The PDK used here is ASAP7 with modified .lib files: the timing, capacitance and power values were changed, while the .lef, .gds and wire RC files are unchanged. All results below are for the modified .lib, and differ from what the original PDK gives.

### src/rtl/ft_cmd_pkg.sv
// ft_cmd_pkg: opcodes, parser states and defaults shared by the
// FT245 command parser and host-side vector generators.
package ft_cmd_pkg;

    localparam logic [7:0] OP_NOP       = 8'h00;
    localparam logic [7:0] OP_SET_PHASE = 8'h01;
    localparam logic [7:0] OP_COMMIT    = 8'h02;
    localparam logic [7:0] OP_SET_ALL   = 8'h03;

    localparam int DEF_TIMEOUT_CYC = 1000000;

    typedef enum logic [2:0] {
        S_OP,
        S_ADDR,
        S_PHASE,
        S_PALL,
        S_BCAST
    } parser_state_t;

    function automatic logic [7:0] sat_inc(input logic [7:0] v);
        return (v == 8'hFF) ? v : v + 8'd1;
    endfunction

endpackage

### src/rtl/ft_cmd_parser_if.sv
// ft_cmd_parser_if: RX FIFO read side plus phase-bank write side.
// master is the parser, slave is the FIFO/phase-bank environment.
interface ft_cmd_parser_if #(
    parameter int ADDR_W  = 8,
    parameter int PHASE_W = 8
);
    logic [7:0]         rxfifo_data;
    logic               rxfifo_empty;
    logic               rxfifo_rdreq;
    logic               phase_we;
    logic [ADDR_W-1:0]  phase_addr;
    logic [PHASE_W-1:0] phase_data;
    logic               commit;
    logic               busy;
    logic [7:0]         err_count;

    modport master (
        input  rxfifo_data, rxfifo_empty,
        output rxfifo_rdreq, phase_we, phase_addr, phase_data,
        output commit, busy, err_count
    );

    modport slave (
        output rxfifo_data, rxfifo_empty,
        input  rxfifo_rdreq, phase_we, phase_addr, phase_data,
        input  commit, busy, err_count
    );
endinterface

### src/rtl/cmd_timeout.sv
// cmd_timeout: idle counter that pulses tc after TIMEOUT_CYC
// consecutive enabled cycles without a clear.
module cmd_timeout
    import ft_cmd_pkg::*;
#(
    parameter int TIMEOUT_CYC = DEF_TIMEOUT_CYC
) (
    input  logic clk,
    input  logic rst,
    input  logic en,
    input  logic clr,
    output logic tc
);
    localparam int CW = $clog2(TIMEOUT_CYC + 1);
    localparam logic [CW-1:0] LAST = CW'(TIMEOUT_CYC - 1);

    logic [CW-1:0] cnt;

    assign tc = en && !clr && (cnt == LAST);

    // Count idle cycles; restart on any byte, when disabled or on expiry.
    always_ff @(posedge clk) begin
        if (rst || clr || !en || tc) begin
            cnt <= '0;
        end else begin
            cnt <= cnt + CW'(1);
        end
    end
endmodule

### src/rtl/ft_cmd_parser.sv
// ft_cmd_parser: decodes host command bytes from the RX FIFO into
// phase-bank writes, commit strobes and a saturating error count.
module ft_cmd_parser
    import ft_cmd_pkg::*;
#(
    parameter int NUM_CHANNELS = 4,
    parameter int ADDR_W       = 8,
    parameter int PHASE_W      = 8,
    parameter int TIMEOUT_CYC  = DEF_TIMEOUT_CYC
) (
    input  logic            clk,
    input  logic            rst,
    ft_cmd_parser_if.master bus
);
    localparam logic [ADDR_W-1:0] LAST_CH = ADDR_W'(NUM_CHANNELS - 1);

    parser_state_t      state;
    logic               rd_pend;
    logic               byte_vld;
    logic               rdreq;
    logic [7:0]         rx_byte;
    logic [7:0]         addr_q;
    logic [ADDR_W-1:0]  bidx;
    logic               we_q;
    logic               commit_q;
    logic [ADDR_W-1:0]  addr_o;
    logic [PHASE_W-1:0] data_o;
    logic [7:0]         err_q;
    logic               to_en;
    logic               to_tc;

    assign rx_byte  = bus.rxfifo_data;
    assign byte_vld = rd_pend;
    assign rdreq    = !bus.rxfifo_empty && !rd_pend &&
                      (state != S_BCAST) && !rst;
    assign to_en    = state inside {S_ADDR, S_PHASE, S_PALL};

    assign bus.rxfifo_rdreq = rdreq;
    assign bus.phase_we     = we_q;
    assign bus.phase_addr   = addr_o;
    assign bus.phase_data   = data_o;
    assign bus.commit       = commit_q;
    assign bus.err_count    = err_q;
    assign bus.busy         = (state != S_OP) || rd_pend;

    cmd_timeout #(
        .TIMEOUT_CYC (TIMEOUT_CYC)
    ) u_timeout (
        .clk (clk),
        .rst (rst),
        .en  (to_en),
        .clr (byte_vld),
        .tc  (to_tc)
    );

    // Read handshake, packet FSM and broadcast sequencer.
    always_ff @(posedge clk) begin
        if (rst) begin
            state    <= S_OP;
            rd_pend  <= 1'b0;
            addr_q   <= '0;
            bidx     <= '0;
            we_q     <= 1'b0;
            commit_q <= 1'b0;
            addr_o   <= '0;
            data_o   <= '0;
            err_q    <= '0;
        end else begin
            rd_pend  <= rdreq;
            we_q     <= 1'b0;
            commit_q <= 1'b0;
            if (to_tc) begin
                err_q <= sat_inc(err_q);
                state <= S_OP;
            end else begin
                unique case (state)
                    S_OP: begin
                        if (byte_vld) begin
                            unique case (rx_byte)
                                OP_NOP:       ;
                                OP_SET_PHASE: state <= S_ADDR;
                                OP_COMMIT:    commit_q <= 1'b1;
                                OP_SET_ALL:   state <= S_PALL;
                                default:      err_q <= sat_inc(err_q);
                            endcase
                        end
                    end
                    S_ADDR: begin
                        if (byte_vld) begin
                            addr_q <= rx_byte;
                            state  <= S_PHASE;
                        end
                    end
                    S_PHASE: begin
                        if (byte_vld) begin
                            if (32'(addr_q) < NUM_CHANNELS) begin
                                we_q   <= 1'b1;
                                addr_o <= ADDR_W'(addr_q);
                                data_o <= PHASE_W'(rx_byte);
                            end else begin
                                err_q <= sat_inc(err_q);
                            end
                            state <= S_OP;
                        end
                    end
                    S_PALL: begin
                        if (byte_vld) begin
                            we_q   <= 1'b1;
                            addr_o <= '0;
                            data_o <= PHASE_W'(rx_byte);
                            bidx   <= '0;
                            state  <= S_BCAST;
                        end
                    end
                    S_BCAST: begin
                        if (bidx == LAST_CH) begin
                            state <= S_OP;
                        end else begin
                            bidx   <= bidx + ADDR_W'(1);
                            addr_o <= bidx + ADDR_W'(1);
                            we_q   <= 1'b1;
                        end
                    end
                    default: state <= S_OP;
                endcase
            end
        end
    end
endmodule

### src/flat_wrapper.sv
// flat-port wrapper written by rule: the top's interface ports become plain ports
module ft_cmd_parser_flat import ft_cmd_pkg::*;
#(
    parameter int NUM_CHANNELS = 4,
    parameter int ADDR_W       = 8,
    parameter int PHASE_W      = 8,
    parameter int TIMEOUT_CYC  = DEF_TIMEOUT_CYC
)
  (clk, rst, bus_rxfifo_data, bus_rxfifo_empty, bus_rxfifo_rdreq, bus_phase_we, bus_phase_addr, bus_phase_data, bus_commit, bus_busy, bus_err_count);
  ft_cmd_parser_if #(.ADDR_W(ADDR_W), .PHASE_W(PHASE_W)) bus_i ();
  input  logic clk;
  input  logic rst;
  input wire logic [$bits(bus_i.rxfifo_data)-1:0] bus_rxfifo_data;
  input wire logic [$bits(bus_i.rxfifo_empty)-1:0] bus_rxfifo_empty;
  output wire logic [$bits(bus_i.rxfifo_rdreq)-1:0] bus_rxfifo_rdreq;
  output wire logic [$bits(bus_i.phase_we)-1:0] bus_phase_we;
  output wire logic [$bits(bus_i.phase_addr)-1:0] bus_phase_addr;
  output wire logic [$bits(bus_i.phase_data)-1:0] bus_phase_data;
  output wire logic [$bits(bus_i.commit)-1:0] bus_commit;
  output wire logic [$bits(bus_i.busy)-1:0] bus_busy;
  output wire logic [$bits(bus_i.err_count)-1:0] bus_err_count;
  assign bus_i.rxfifo_data = bus_rxfifo_data;
  assign bus_i.rxfifo_empty = bus_rxfifo_empty;
  assign bus_rxfifo_rdreq = bus_i.rxfifo_rdreq;
  assign bus_phase_we = bus_i.phase_we;
  assign bus_phase_addr = bus_i.phase_addr;
  assign bus_phase_data = bus_i.phase_data;
  assign bus_commit = bus_i.commit;
  assign bus_busy = bus_i.busy;
  assign bus_err_count = bus_i.err_count;
  ft_cmd_parser #(.NUM_CHANNELS(NUM_CHANNELS), .ADDR_W(ADDR_W), .PHASE_W(PHASE_W), .TIMEOUT_CYC(TIMEOUT_CYC)) u_core (.clk(clk), .rst(rst), .bus(bus_i));
endmodule
### config.mk
export PLATFORM = asap7
export DESIGN_NAME = ft_cmd_parser_flat
export DESIGN_NICKNAME = d
export VERILOG_FILES = /design/src/rtl/ft_cmd_pkg.sv /design/src/rtl/ft_cmd_parser_if.sv /design/src/rtl/cmd_timeout.sv /design/src/rtl/ft_cmd_parser.sv /design/src/flat_wrapper.sv
export SDC_FILE = /design/constraint.sdc
export NUM_CORES = 1
export LEC_CHECK = 0
export BUFFER_PORTS_ARGS = -buffer_cell BUFx2_ASAP7_75t_R
export CAP_MARGIN = 20
export CORE_UTILIZATION = 53
export CORNER = TC
export CTS_CLUSTER_SIZE = 28
export DETAILED_ROUTE_END_ITERATION = 8
export GPL_ROUTABILITY_DRIVEN = 0
export GPL_TIMING_DRIVEN = 0
export PLACE_DENSITY = 0.78
export SLEW_MARGIN = 20
export SYNTH_ARGS = -nofsm -noshare
export SYNTH_HDL_FRONTEND = slang
export SYNTH_SLANG_ARGS = --single-unit
export TC_NLDM_LIB_FILES = /design/modified/asap7sc7p5t_AO_RVT_TT_nldm_211120.lib /design/modified/asap7sc7p5t_INVBUF_RVT_TT_nldm_220122.lib /design/modified/asap7sc7p5t_OA_RVT_TT_nldm_211120.lib /design/modified/asap7sc7p5t_SIMPLE_RVT_TT_nldm_211120.lib /design/modified/asap7sc7p5t_SEQ_RVT_TT_nldm_220123.lib
### constraint.sdc
# times in ps, capacitances in fF
create_clock -name clk -period 180 [get_ports clk]
set_input_delay 27 -clock clk [delete_from_list [all_inputs] [get_ports clk]]
set_output_delay 27 -clock clk [all_outputs]
set_load 5 [all_outputs]
### asap7_excerpts/config.mk
# Excerpt of asap7/config.mk
# A value set with ?= is a default, which the design's own settings replace.
export DONT_USE_CELLS          = *x1p*_ASAP7* *xp*_ASAP7*
export DONT_USE_CELLS          += SDF* ICG*
export IO_PLACER_H             ?= M4
export IO_PLACER_V             ?= M5
export MIN_ROUTING_LAYER       ?= M2
export MIN_CLK_ROUTING_LAYER   ?= M4
export MAX_ROUTING_LAYER       ?= M7
### asap7_excerpts/tech.lef
# Excerpt of asap7/lef/asap7_tech_1x_201209.lef
LAYER M2
  TYPE ROUTING ;
  DIRECTION HORIZONTAL ;
  WIDTH 0.018 ;
  PITCH 0.045 0.036 ;
END M2
LAYER M3
  TYPE ROUTING ;
  DIRECTION VERTICAL ;
  PITCH 0.036 ;
  WIDTH 0.018 ;
END M3
LAYER M4
  TYPE ROUTING ;
  DIRECTION HORIZONTAL ;
  PITCH 0.048 ;
  WIDTH 0.024 ;
END M4
LAYER M5
  TYPE ROUTING ;
  DIRECTION VERTICAL ;
  PITCH 0.048 ;
  WIDTH 0.024 ;
END M5
LAYER M6
  TYPE ROUTING ;
  DIRECTION HORIZONTAL ;
  PITCH 0.064 ;
  WIDTH 0.032 ;
END M6
LAYER M7
  TYPE ROUTING ;
  DIRECTION VERTICAL ;
  PITCH 0.064 ;
  WIDTH 0.032 ;
  TYPE ROUTING ;
  DIRECTION VERTICAL ;
END M7
# Excerpt of asap7/lef/asap7sc7p5t_28_R_1x_220121a.lef
SITE asap7sc7p5t
  CLASS CORE ;
  SIZE 0.054 BY 0.270 ;
END asap7sc7p5t
### asap7_excerpts/setRC.tcl
# Excerpt of asap7/setRC.tcl
# kohm/um and fF/um, for estimates until the routed wires are extracted.
set_layer_rc -layer M2 -resistance 4.62311E-02 -capacitance 1.84542E-01
set_layer_rc -layer M3 -resistance 3.63251E-02 -capacitance 1.53955E-01
set_layer_rc -layer M4 -resistance 2.03083E-02 -capacitance 1.89434E-01
set_layer_rc -layer M5 -resistance 1.93005E-02 -capacitance 1.71593E-01
set_layer_rc -layer M6 -resistance 1.18619E-02 -capacitance 1.76146E-01
set_layer_rc -layer M7 -resistance 1.25311E-02 -capacitance 1.47030E-01
set_wire_rc -signal -resistance 3.23151E-02 -capacitance 1.73323E-01
set_wire_rc -clock -resistance 5.13971E-02 -capacitance 1.44549E-01
### asap7_excerpts/modified/cells.lib
/* modified .lib (not the original values) */
/* Excerpt of the modified library that the flow read. Cells: for some kinds of gate, the type with
   the most total area after synthesis. Some cells of the worst setup path after synthesis are
   included. Some of that path's arcs have their delay table, with only the index points near the
   path's slews and loads. Further tables are examples, with their first few index points only. All
   files have the units and conditions of the first. Other cells, attributes and tables are omitted.
   */
/* /design/modified/asap7sc7p5t_AO_RVT_TT_nldm_211120.lib (modified) */
library (asap7sc7p5t_AO_RVT_TT_nldm_211120) {
  delay_model : table_lookup;
  capacitive_load_unit (1,ff);
  leakage_power_unit : "1pW";
  time_unit : "1ps";
  voltage_unit : "1V";
  input_threshold_pct_fall : 50;
  input_threshold_pct_rise : 50;
  nom_voltage : 0.7;
  output_threshold_pct_fall : 50;
  output_threshold_pct_rise : 50;
  slew_lower_threshold_pct_fall : 10;
  slew_lower_threshold_pct_rise : 10;
  slew_upper_threshold_pct_fall : 90;
  slew_upper_threshold_pct_rise : 90;
  lu_table_template (delay_template_7x7_x1) {
    variable_1 : input_net_transition;
    variable_2 : total_output_net_capacitance;
  }
  cell (AO21x1_ASAP7_75t_R) {
    area : 0.08748;
    leakage_power () {
      value : 232.959;
    }
    pin (Y) {
      direction : output;
      function : "(A1 * A2) + (B)";
      timing () {
        related_pin : "A1";
        timing_sense : positive_unate;
        timing_type : combinational;
        cell_rise (delay_template_7x7_x1) {
          index_1 ("5, 10");
          index_2 ("0.72, 1.44");
          values ( \
            "10.4337, 12.4815", \
            "11.127, 13.1738" \
          );
        }
      }
    }
    pin (A1) {
      direction : input;
      capacitance : 0.556025;
    }
    pin (A2) {
      direction : input;
      capacitance : 0.57002;
    }
    pin (B) {
      direction : input;
      capacitance : 0.570737;
    }
  }
}
/* /design/modified/asap7sc7p5t_INVBUF_RVT_TT_nldm_220122.lib (modified) */
library (asap7sc7p5t_INVBUF_RVT_TT_nldm_211120) {
  lu_table_template (delay_template_7x7_x1) {
    variable_1 : input_net_transition;
    variable_2 : total_output_net_capacitance;
  }
  power_lut_template (power_template_7x7_x1) {
    variable_1 : input_transition_time;
    variable_2 : total_output_net_capacitance;
  }
  cell (BUFx2_ASAP7_75t_R) {
    area : 0.0729;
    leakage_power () {
      value : 349.251;
    }
    pin (Y) {
      direction : output;
      function : "A";
      internal_power () {
        related_pin : "A";
        rise_power (power_template_7x7_x1) {
          index_1 ("5, 10, 20");
          index_2 ("1.44, 2.88, 5.76");
          values ( \
            "0.163365, 0.171178, 0.178232", \
            "0.159939, 0.167103, 0.175092", \
            "0.152807, 0.15738, 0.16251" \
          );
        }
      }
    }
    pin (A) {
      direction : input;
      capacitance : 0.42208;
    }
  }
  cell (BUFx6f_ASAP7_75t_R) {
    area : 0.1458;
    pin (Y) {
      direction : output;
      function : "A";
      timing () {
        related_pin : "A";
        timing_sense : positive_unate;
        timing_type : combinational;
        cell_rise (delay_template_7x7_x1) {
          index_1 ("10, 20");
          index_2 ("2.88, 5.76, 11.52");
          values ( \
            "11.0013, 12.6204, 15.4737", \
            "13.2161, 14.8286, 17.67" \
          );
        }
      }
    }
    pin (A) {
      direction : input;
      capacitance : 0.950267;
    }
  }
  cell (INVx1_ASAP7_75t_R) {
    area : 0.04374;
    leakage_power () {
      value : 77.7614;
    }
    pin (Y) {
      direction : output;
      function : "!A";
      timing () {
        related_pin : "A";
        timing_sense : negative_unate;
        timing_type : combinational;
        cell_rise (delay_template_7x7_x1) {
          index_1 ("5, 10");
          index_2 ("0.72, 1.44");
          values ( \
            "7.25251, 10.3333", \
            "9.13433, 12.1967" \
          );
        }
      }
    }
    pin (A) {
      direction : input;
      capacitance : 0.607529;
    }
  }
}
/* /design/modified/asap7sc7p5t_OA_RVT_TT_nldm_211120.lib (modified) */
library (asap7sc7p5t_OA_RVT_TT_nldm_211120) {
  lu_table_template (delay_template_7x7_x1) {
    variable_1 : input_net_transition;
    variable_2 : total_output_net_capacitance;
  }
  cell (OA211x2_ASAP7_75t_R) {
    area : 0.11664;
    leakage_power () {
      value : 218.655;
    }
    pin (Y) {
      direction : output;
      function : "(A1 * B * C) + (A2 * B * C)";
    }
    pin (A1) {
      direction : input;
      capacitance : 0.414878;
    }
    pin (A2) {
      direction : input;
      capacitance : 0.439372;
    }
    pin (B) {
      direction : input;
      capacitance : 0.33474;
    }
    pin (C) {
      direction : input;
      capacitance : 0.343786;
    }
  }
  cell (OA21x2_ASAP7_75t_R) {
    area : 0.10206;
    pin (Y) {
      direction : output;
      function : "(A1 * B) + (A2 * B)";
      timing () {
        related_pin : "A2";
        timing_sense : positive_unate;
        timing_type : combinational;
        cell_rise (delay_template_7x7_x1) {
          index_1 ("5, 10");
          index_2 ("1.44, 2.88");
          values ( \
            "20.6936, 24.4029", \
            "22.1785, 25.889" \
          );
        }
      }
    }
    pin (A1) {
      direction : input;
      capacitance : 0.471481;
    }
    pin (A2) {
      direction : input;
      capacitance : 0.497157;
    }
    pin (B) {
      direction : input;
      capacitance : 0.486756;
    }
  }
}
/* /design/modified/asap7sc7p5t_SIMPLE_RVT_TT_nldm_211120.lib (modified) */
library (asap7sc7p5t_SIMPLE_RVT_TT_nldm_211120) {
  lu_table_template (delay_template_7x7_x1) {
    variable_1 : input_net_transition;
    variable_2 : total_output_net_capacitance;
  }
  power_lut_template (power_template_7x7_x1) {
    variable_1 : input_transition_time;
    variable_2 : total_output_net_capacitance;
  }
  cell (AND3x1_ASAP7_75t_R) {
    area : 0.08748;
    leakage_power () {
      value : 196.482;
    }
    pin (Y) {
      direction : output;
      function : "(A * B * C)";
      timing () {
        related_pin : "C";
        timing_sense : positive_unate;
        timing_type : combinational;
        cell_rise (delay_template_7x7_x1) {
          index_1 ("5, 10");
          index_2 ("0.72, 1.44");
          values ( \
            "17.9422, 20.8287", \
            "18.699, 21.5806" \
          );
        }
      }
    }
    pin (A) {
      direction : input;
      capacitance : 0.424624;
    }
    pin (B) {
      direction : input;
      capacitance : 0.398171;
    }
    pin (C) {
      direction : input;
      capacitance : 0.397649;
    }
  }
  cell (AND3x2_ASAP7_75t_R) {
    area : 0.10206;
    pin (Y) {
      direction : output;
      function : "(A * B * C)";
      timing () {
        related_pin : "B";
        timing_sense : positive_unate;
        timing_type : combinational;
        cell_fall (delay_template_7x7_x1) {
          index_1 ("20, 40");
          index_2 ("1.44, 2.88");
          values ( \
            "17.2714, 19.5142", \
            "21.9846, 24.3151" \
          );
        }
      }
    }
    pin (A) {
      direction : input;
      capacitance : 0.42513;
    }
    pin (B) {
      direction : input;
      capacitance : 0.39658;
    }
    pin (C) {
      direction : input;
      capacitance : 0.420562;
    }
  }
  cell (NAND2x1_ASAP7_75t_R) {
    area : 0.08748;
    leakage_power () {
      value : 126.817;
    }
    pin (Y) {
      direction : output;
      function : "(!A) + (!B)";
      timing () {
        related_pin : "B";
        timing_sense : negative_unate;
        timing_type : combinational;
        cell_rise (delay_template_7x7_x1) {
          index_1 ("10, 20");
          index_2 ("2.88, 5.76");
          values ( \
            "16.186, 26.0034", \
            "19.2538, 29.0278" \
          );
        }
      }
      internal_power () {
        related_pin : "B";
        rise_power (power_template_7x7_x1) {
          index_1 ("5, 10, 20");
          index_2 ("0.72, 1.44, 2.88");
          values ( \
            "0.14736, 0.153222, 0.15797", \
            "0.141563, 0.146156, 0.151468", \
            "0.135828, 0.139322, 0.144616" \
          );
        }
      }
    }
    pin (A) {
      direction : input;
      capacitance : 0.792146;
    }
    pin (B) {
      direction : input;
      capacitance : 0.792265;
    }
  }
  cell (NOR2x1_ASAP7_75t_R) {
    area : 0.08748;
    leakage_power () {
      value : 202.695;
    }
    pin (Y) {
      direction : output;
      function : "(!A * !B)";
      timing () {
        related_pin : "A";
        timing_sense : negative_unate;
        timing_type : combinational;
        cell_rise (delay_template_7x7_x1) {
          index_1 ("5, 10");
          index_2 ("0.72, 1.44");
          values ( \
            "5.88756, 7.66735", \
            "6.84139, 8.63524" \
          );
        }
      }
    }
    pin (A) {
      direction : input;
      capacitance : 0.720979;
    }
    pin (B) {
      direction : input;
      capacitance : 0.73237;
    }
  }
  cell (OR4x1_ASAP7_75t_R) {
    area : 0.10206;
    leakage_power () {
      value : 109.257;
    }
    pin (Y) {
      direction : output;
      function : "(A) + (B) + (C) + (D)";
      timing () {
        related_pin : "A";
        timing_sense : positive_unate;
        timing_type : combinational;
        cell_rise (delay_template_7x7_x1) {
          index_1 ("5, 10");
          index_2 ("0.72, 1.44");
          values ( \
            "8.50279, 10.4342", \
            "9.57058, 11.4928" \
          );
        }
      }
    }
    pin (A) {
      direction : input;
      capacitance : 0.530596;
    }
    pin (B) {
      direction : input;
      capacitance : 0.491151;
    }
    pin (C) {
      direction : input;
      capacitance : 0.487522;
    }
    pin (D) {
      direction : input;
      capacitance : 0.504836;
    }
  }
  cell (XOR2x2_ASAP7_75t_R) {
    area : 0.16038;
    leakage_power () {
      value : 282.368;
    }
    pin (Y) {
      direction : output;
      function : "(A * !B) + (!A * B)";
      timing () {
        related_pin : "A";
        timing_sense : positive_unate;
        timing_type : combinational;
        when : "!B";
        cell_rise (delay_template_7x7_x1) {
          index_1 ("5, 10");
          index_2 ("1.44, 2.88, 5.76");
          values ( \
            "19.2618, 22.5285, 28.1271", \
            "20.2705, 23.5349, 29.1334" \
          );
        }
      }
    }
    pin (A) {
      direction : input;
      capacitance : 0.782711;
    }
    pin (B) {
      direction : input;
      capacitance : 0.826226;
    }
  }
}
/* /design/modified/asap7sc7p5t_SEQ_RVT_TT_nldm_220123.lib (modified) */
library (asap7sc7p5t_SEQ_RVT_TT_nldm_220123) {
  lu_table_template (delay_template_7x7) {
    variable_1 : input_net_transition;
    variable_2 : total_output_net_capacitance;
  }
  power_lut_template (passive_power_template_7x1) {
    variable_1 : input_transition_time;
  }
  cell (DFFHQNx1_ASAP7_75t_R) {
    area : 0.2916;
    leakage_power () {
      value : 346.903;
    }
    pin (QN) {
      direction : output;
      function : "IQN";
      timing () {
        related_pin : "CLK";
        timing_sense : non_unate;
        timing_type : rising_edge;
        cell_fall (delay_template_7x7) {
          index_1 ("5, 10");
          index_2 ("2.88, 5.76");
          values ( \
            "39.4931, 47.8187", \
            "40.6577, 48.9836" \
          );
        }
      }
    }
    pin (CLK) {
      direction : input;
      capacitance : 0.441504;
      internal_power () {
        when : "(!D * !QN)";
        fall_power (passive_power_template_7x1) {
          index_1 ("5, 10, 20");
          values ( \
            "0.636959, 0.63315, 0.626602" \
          );
        }
      }
    }
    pin (D) {
      direction : input;
      capacitance : 0.519704;
    }
    ff (IQN,IQNN) {
      clocked_on : "CLK";
      next_state : "!D";
    }
  }
}
(results with the modified .lib)
[Word-level counts from Yosys, hierarchy flattened]
Cells that the tools add are included.
Cells by class
  magnitude comparators: 1
  bitwise operators: 3
  muxes and demuxes: 30
  reduce and logical (&&, ||, !) cells: 30
  equal/unequal tests: 23
  $add $sub $neg: 3
Operators by type and width (number)
  $mux W8: 13
  $pmux W8 S2: 3
  $eq A8 B2 Y1 const B: 3
  $pmux W8 S3: 1
  $add A20 B1 Y20 const B: 1
  $eq A20 B20 Y1 const B: 1
  $add A8 B1 Y8 const B: 2
  $mux W3: 5
  $pmux W3 S5: 1
  $ne A3 B3 Y1 const B: 4
  $reduce_and A6 Y1: 2
  $reduce_bool A3 Y1: 4
  $ne A2 B1 Y1 const B: 5
  $reduce_and A5 Y1: 2
  $eq A8 B1 Y1 const B: 1
  $eq A8 B8 Y1 const B: 1
  $logic_not A8 Y1: 1
  $lt A8 B3 Y1 const B: 1
  $reduce_or A4 Y1: 2
  $eq A3 B2 Y1 const B: 2
  $ne A3 B2 Y1 const B: 2
  $pmux W3 S2: 1
  $logic_and A1 B1 Y1: 5
  $mux W1: 5
  12 further kinds: 22
Word-level totals
  output and inout port bits: 28
  word-level logic and storage cells: 100
  bits in registers: 66
  input bits: 11

[Logic depth before layout (Yosys ltp)]
  depth in word-level cells: 6
  depth in mapped cells: 9
  mapped depth without buffers: 6

[Hierarchy]
From an unflattened synthesis, not the netlist that was laid out.
Unflattened totals
  cells, all modules: 430
  area, all modules: 53.290 sq um
Modules (own cells, without submodules)
  ft_cmd_parser: times used 1, seq. area each 13.414 sq um, cells an instance 296, area an instance 36.858 sq um
  cmd_timeout: times used 1, seq. area each 5.832 sq um, cells an instance 134, area an instance 16.432 sq um

[Least setup slack after synthesis]
OpenSTA, ideal clock, no wires.
  path kind: flip-flop to flip-flop
  start point: reg u_core.state[1]
  end point: reg u_core.err_q[7] (netlist: u_core.bus.err_count[7])
  period minus slack after synthesis: 204.2 ps
  path slack: -24.2 ps
  library setup time: 13.0 ps
  data arrival time: 191.2 ps
  cell stages (with the launch flop): 8
  path buffers: 1
  data required time: 167.0 ps
  path through: DFFHQNx1 AND3x2 NAND2x1 OA21x2 OA21x2 BUFx6f AND3x1 OA21x2
Between the ends
  longest elaborated chain between the ends: 6
  elaborated cells between the ends (all ways): 15
  classes of those cells: 7 x eq/ne; 2 x mux; 6 x reduce/logical
Ends and longest elaborated chain
  start, declared: line ft_cmd_parser.sv:17  | parser_state_t state;
  start signal, assigned: line ft_cmd_parser.sv:59  | state <= S_OP;
  start signal, assigned: line ft_cmd_parser.sv:74  | state <= S_OP;
  start signal, assigned: line ft_cmd_parser.sv:81  | OP_SET_PHASE: state <= S_ADDR;
  $eq A3 B1 Y1, or another cell as far along: line ft_cmd_parser.sv:36  | assign to_en = state inside {S_ADDR, S_PHASE, S_PALL};
  $reduce_bool A3 Y1: line ft_cmd_parser.sv:36
  $logic_and A1 B1 Y1 (2 in series): line cmd_timeout.sv:19  | assign tc = en && !clr && (cnt == LAST);
  $ne A3 B2 Y1 (no line), or another cell as far along
  $reduce_and A5 Y1 (no line)
  end signal, assigned: line ft_cmd_parser.sv:73  | err_q <= sat_inc(err_q);
  end signal, assigned: line ft_cmd_parser.sv:84  | default: err_q <= sat_inc(err_q);
  end signal, assigned: line ft_cmd_parser.sv:101  | err_q <= sat_inc(err_q);
  end, declared: line ft_cmd_parser.sv:28  | logic [7:0] err_q;
Parallel ways exist; a longest one is shown, timed or not.
A chain may end at the register's enable or synchronous reset.

[Final worst setup path]
  start point: reg u_core.state[1]
  end point: reg u_core.err_q[1] (netlist: u_core.bus.err_count[1])
The elaborated chain is that of the path after synthesis.

[Cells and area after synthesis, for the excerpt's cell types]
Instances and area
  DFFHQNx1: number 66, area 19.246 sq um
  NAND2x1: number 43, area 3.762 sq um
  BUFx2: number 51, area 3.718 sq um
  OA211x2: number 20, area 2.333 sq um
  AND3x1: number 25, area 2.187 sq um
  INVx1: number 42, area 1.837 sq um
  NOR2x1: number 17, area 1.487 sq um
  OA21x2: number 12, area 1.225 sq um
  OR4x1: number 12, area 1.225 sq um
  AO21x1: number 12, area 1.050 sq um
  XOR2x2: number 4, area 0.642 sq um
  BUFx6f: number 3, area 0.437 sq um
  AND3x2: number 1, area 0.102 sq um
  other types (18): number 74, area 8.150 sq um
  total: number 382, area 47.400 sq um

[Worst setup path after synthesis, arc by arc]
OpenSTA, ideal clock, no wires.
Start of the path
  path kind: flip-flop to flip-flop
  launch clock arrival: 0.0 ps
Arcs
  DFFHQNx1: timing arc CLK -> QN, transitions rise -> fall, input transition 0.0 ps, output load 4.50 fF, arc delay 43.0 ps
  AND3x2: timing arc B -> Y, transitions fall -> fall, input transition 30.3 ps, output load 2.79 fF, arc delay 21.8 ps
  NAND2x1: timing arc B -> Y, transitions fall -> rise, input transition 10.5 ps, output load 5.49 fF, arc delay 25.2 ps
  OA21x2: timing arc B -> Y, transitions rise -> rise, input transition 46.7 ps, output load 0.83 fF, arc delay 29.0 ps
  OA21x2: timing arc B -> Y, transitions rise -> rise, input transition 10.5 ps, output load 0.95 fF, arc delay 22.0 ps
  BUFx6f: timing arc A -> Y, transitions rise -> rise, input transition 10.3 ps, output load 6.17 fF, arc delay 12.9 ps
  AND3x1: timing arc C -> Y, transitions rise -> rise, input transition 8.9 ps, output load 0.50 fF, arc delay 17.6 ps
  OA21x2: timing arc A2 -> Y, transitions rise -> rise, input transition 9.2 ps, output load 0.52 fF, arc delay 19.6 ps
End of the path
  data arrival time: 191.2 ps
  data required time: 167.0 ps
  path slack: -24.2 ps

(results with the modified .lib)
==> qor.yml <==
status: "finished with violations"
violations: "negative setup slack"
maxSlewViolCount: 0
area_delta_synth_final_pct: 24.1
dp_slack_ps: -24.7
final_common_cell: "BUFx2"
fmax_ghz: 5.03
hpwlAfterDp_um: 544
drive_gt1_share_pct: 46.5
hold_class: "input pin to flip-flop"
fin_ws_ps: -18.9
fin_crit_sh_pct: 110
clockBufferDepth: 2
first_pass_iters: 3
tritoncts: "done"
startpoint_type: "flip-flop"
path_cells: "BUFx6f, AND3x4, NAND2x2, OA21x2, OA21x2, BUFx6f, AO21x1, AND3x1, BUFx3"
track_usage_pct: 7.72
clk_pin_slew_worst_paths_ps: 20
ys_seq_elements: 66
cts.sinks: 66
synth_xor_area_share_pct: 2.80
synth_nets: 393
multiInputGateArea_um2: 23.1
period_minus_slack_ps: 199
syn_inst: 382
dieHeight_um: 11.5
cp_slowest_cell: "DFFHQNx2"
cts-root-buf: "BUFx2"
synth_comb_area_leader: "simple AND/OR/NAND/NOR gates"
drt_iter0_markers: 41
leakagePower_nw: 133
slowest_delay_ps: 49
finalHoldViolCount: 0
synth_fa_ha_area_share_pct: 0
row_count: 34
final_cell_mix: "66 x BUFx2, 65 x DFFHQNx1, 49 x BUFx3"
detail-route-antenna-nets: 0
insertion_delay_ps: 37
dp.cells: 487
yosys_warnings: 1
die_width_um: 11.5
cp-end-kind: "flip-flop"
grt_pass1_wl_mm: 1.37
rsz0062_at_grt: "true"
dieArea_um2: 131
overflow: 0
start_util_pct: 55.0
cp.required_ps: 210
max_slew_margin_pct: 83.6
n_fill_cell: 447
via_per_inst: 6.27
timing.rr.start: "u_core.state[1]$_SDFFE_PP0P_"
fin_cells: 533
setup_viol: 34
grt_pass1_vias: 3198
htreeDepth: 3
numCtsBuffers: 9
antenna_cells: 0
vias: 3340
power_density_mw_per_mm2: 12200
worst_ir_drop_vdd_v: 0.00352
min_from: "rst"
synthSimpleGateAreaFrac_pct: 29.9
worstMarginPinSlew_ps: 52.5
coreArea_um2: 86.3
syn-mean-instance-area_um2: 0.124
drc: 0
wl_per_cell_um: 1.57
grt_max_degree: 11
r2r_cells: 9
synth_area_um2: 47.4
arrival_ps: 229
holdPathEnd: "u_core.bidx[4]$_SDFFE_PP0P_"
seq_area_um2: 19.3
skew_ps: 3.35
reg2reg_slack_ps: -19
whs_path_depth: 2
nets: 475
worstSetupPathType: "flip-flop to flip-flop"
finalPower_w: 0.000720
ctsHoldBuffers: 0
ios: 39
seq_area_frac_synth_pct: 40.6
synth_compound_area_share_pct: 13.8
worstReg2RegEnd: "u_core.bus.err_count[1]$_SDFFE_PP0P_"
synthDistinctLibCells: 31
cap_violations: 0
critPathMaxFanout: 9
wl_um: 839
port-buffer-count: 37
synthesized netlist by cell type:
master     n  area, um^2
AND5x2     1       0.292
OAI21x1    8       0.933
INVx1     42        1.84
BUFx4f     1       0.117
AND2x2    13        1.14
AOI211x1   1       0.175
NAND3x1    2       0.321
AO21x1    12        1.05
AO32x1     1       0.117
AND3x2     1       0.102
NAND2x2    1       0.146
AOI22x1    1       0.146
DFFHQNx1  66        19.2
OR5x1      4       0.467
AND4x1     7       0.714
NOR3x1     1       0.160
NAND2x1   43        3.76
OA21x2    12        1.22
BUFx2     51        3.72
OR3x1     13        1.14
OR4x1     12        1.22
AOI21x1    5       0.583
XNOR2x1    3       0.525
OA211x2   20        2.33
XOR2x2     4       0.642
AND3x1    25        2.19
AND5x1     2       0.233
OR2x2      9       0.787
BUFx6f     3       0.437
NOR2x1    17        1.49
XNOR2x2    1       0.160
cell type report:
cell class	count	share of cell area, %
multi-input cells	219	39.3
inverters	42	3.25
well taps	68	3.37
clock inverters	1	0.0992
flip-flops and latches	66	32.8
clock buffers	11	1.54
repair buffers	94	14.7
plain buffers	32	5.01
registers in the layout, indices dropped and copies added, names as in the netlist:
name	flops
u_core.addr_q	8
u_core.bidx	8
u_core.bus.commit	1
u_core.bus.err_count	8
u_core.bus.phase_addr	8
u_core.bus.phase_data	8
u_core.bus.phase_we	1
u_core.byte_vld	1
u_core.state	3
u_core.u_timeout.cnt	20
metrics by stage:
stage	setup TNS [ps]	util [%]	hold WS, ps	instance area (um^2)
after detailed placement	-471	60.9	36.6	52.5
after global routing	-405	68.2	5.03	58.8
after global placement	-425	60.9	36.9	52.5
final	-263	68.2	7.39	58.8
after floorplan	-147	-	34.6	47.9
after CTS	-255	65.4	6.00	56.4
per-layer routing:
| layer | wire length [um] | share of wire [%] | GRT usage [%] |
|---|---|---|---|
| M7 | 0 | 0 | 0 |
| M6 | 0 | 0 | 0 |
| M5 | 34 | 4.1 | 3.26 |
| M4 | 50 | 6.0 | 2.07 |
| M3 | 421 | 50 | 15.7 |
| M2 | 333 | 40 | 16.7 |
worst max-delay path by stage:
| stage | startpoint | endpoint | slack [ps] | depth (start not counted) |
|---|---|---|---|---|
| 6_report | u_core.state[1]$_SDFFE_PP0P_ | u_core.bus.err_count[1]$_SDFFE_PP0P_ | -19 | 9 |
| 5_1_grt | u_core.state[1]$_SDFFE_PP0P_ | u_core.bus.err_count[7]$_SDFFE_PP0P_ | -21 | 8 |
| 4_1_cts | u_core.state[1]$_SDFFE_PP0P_ | u_core.bus.err_count[5]$_SDFFE_PP0P_ | -18 | 8 |
| 3_5_place_dp | u_core.state[1]$_SDFFE_PP0P_ | u_core.u_timeout.cnt[10]$_SDFF_PP0_ | -25 | 8 |
| 3_3_place_gp | u_core.state[1]$_SDFFE_PP0P_ | u_core.u_timeout.cnt[11]$_SDFF_PP0_ | -23 | 8 |
| 2_1_floorplan | u_core.state[1]$_SDFFE_PP0P_ | u_core.bus.err_count[7]$_SDFFE_PP0P_ | -16 | 7 |
power by group:
| group | switching [W] | total [W] | internal [W] |
|---|---|---|---|
| clock network | 0.000131 | 0.000203 | 0.0000721 |
| registers | 0.000000545 | 0.000484 | 0.000483 |
| logic | 0.0000181 | 0.0000327 | 0.0000145 |
critical path, delay by kind of cell, from the launching register on:
family	cells	cell delay, ps
AO/OA/AOI/OAI	3	56
flip-flops	1	49
AND/OR/NAND/NOR	3	46
buffers and inverters	3	38
cells by family after synthesis:
kind of cell           after synthesis
AO/OA/AOI/OAI                       60
AND/OR/NAND/NOR                    151
buffers and inverters               97
XOR/XNOR                             8
flip-flops                          66
repair_timing:
| item | 4_1_cts | 5_1_grt |
|---|---|---|
| gates cloned | 0 | 2 |
| resized for setup | 14 | 29 |
| pin swaps | 11 | 38 |
| setup endpoints to repair | 48 | 45 |
| setup buffers | 28 | 28 |
Power figures use the tool's default switching activity.
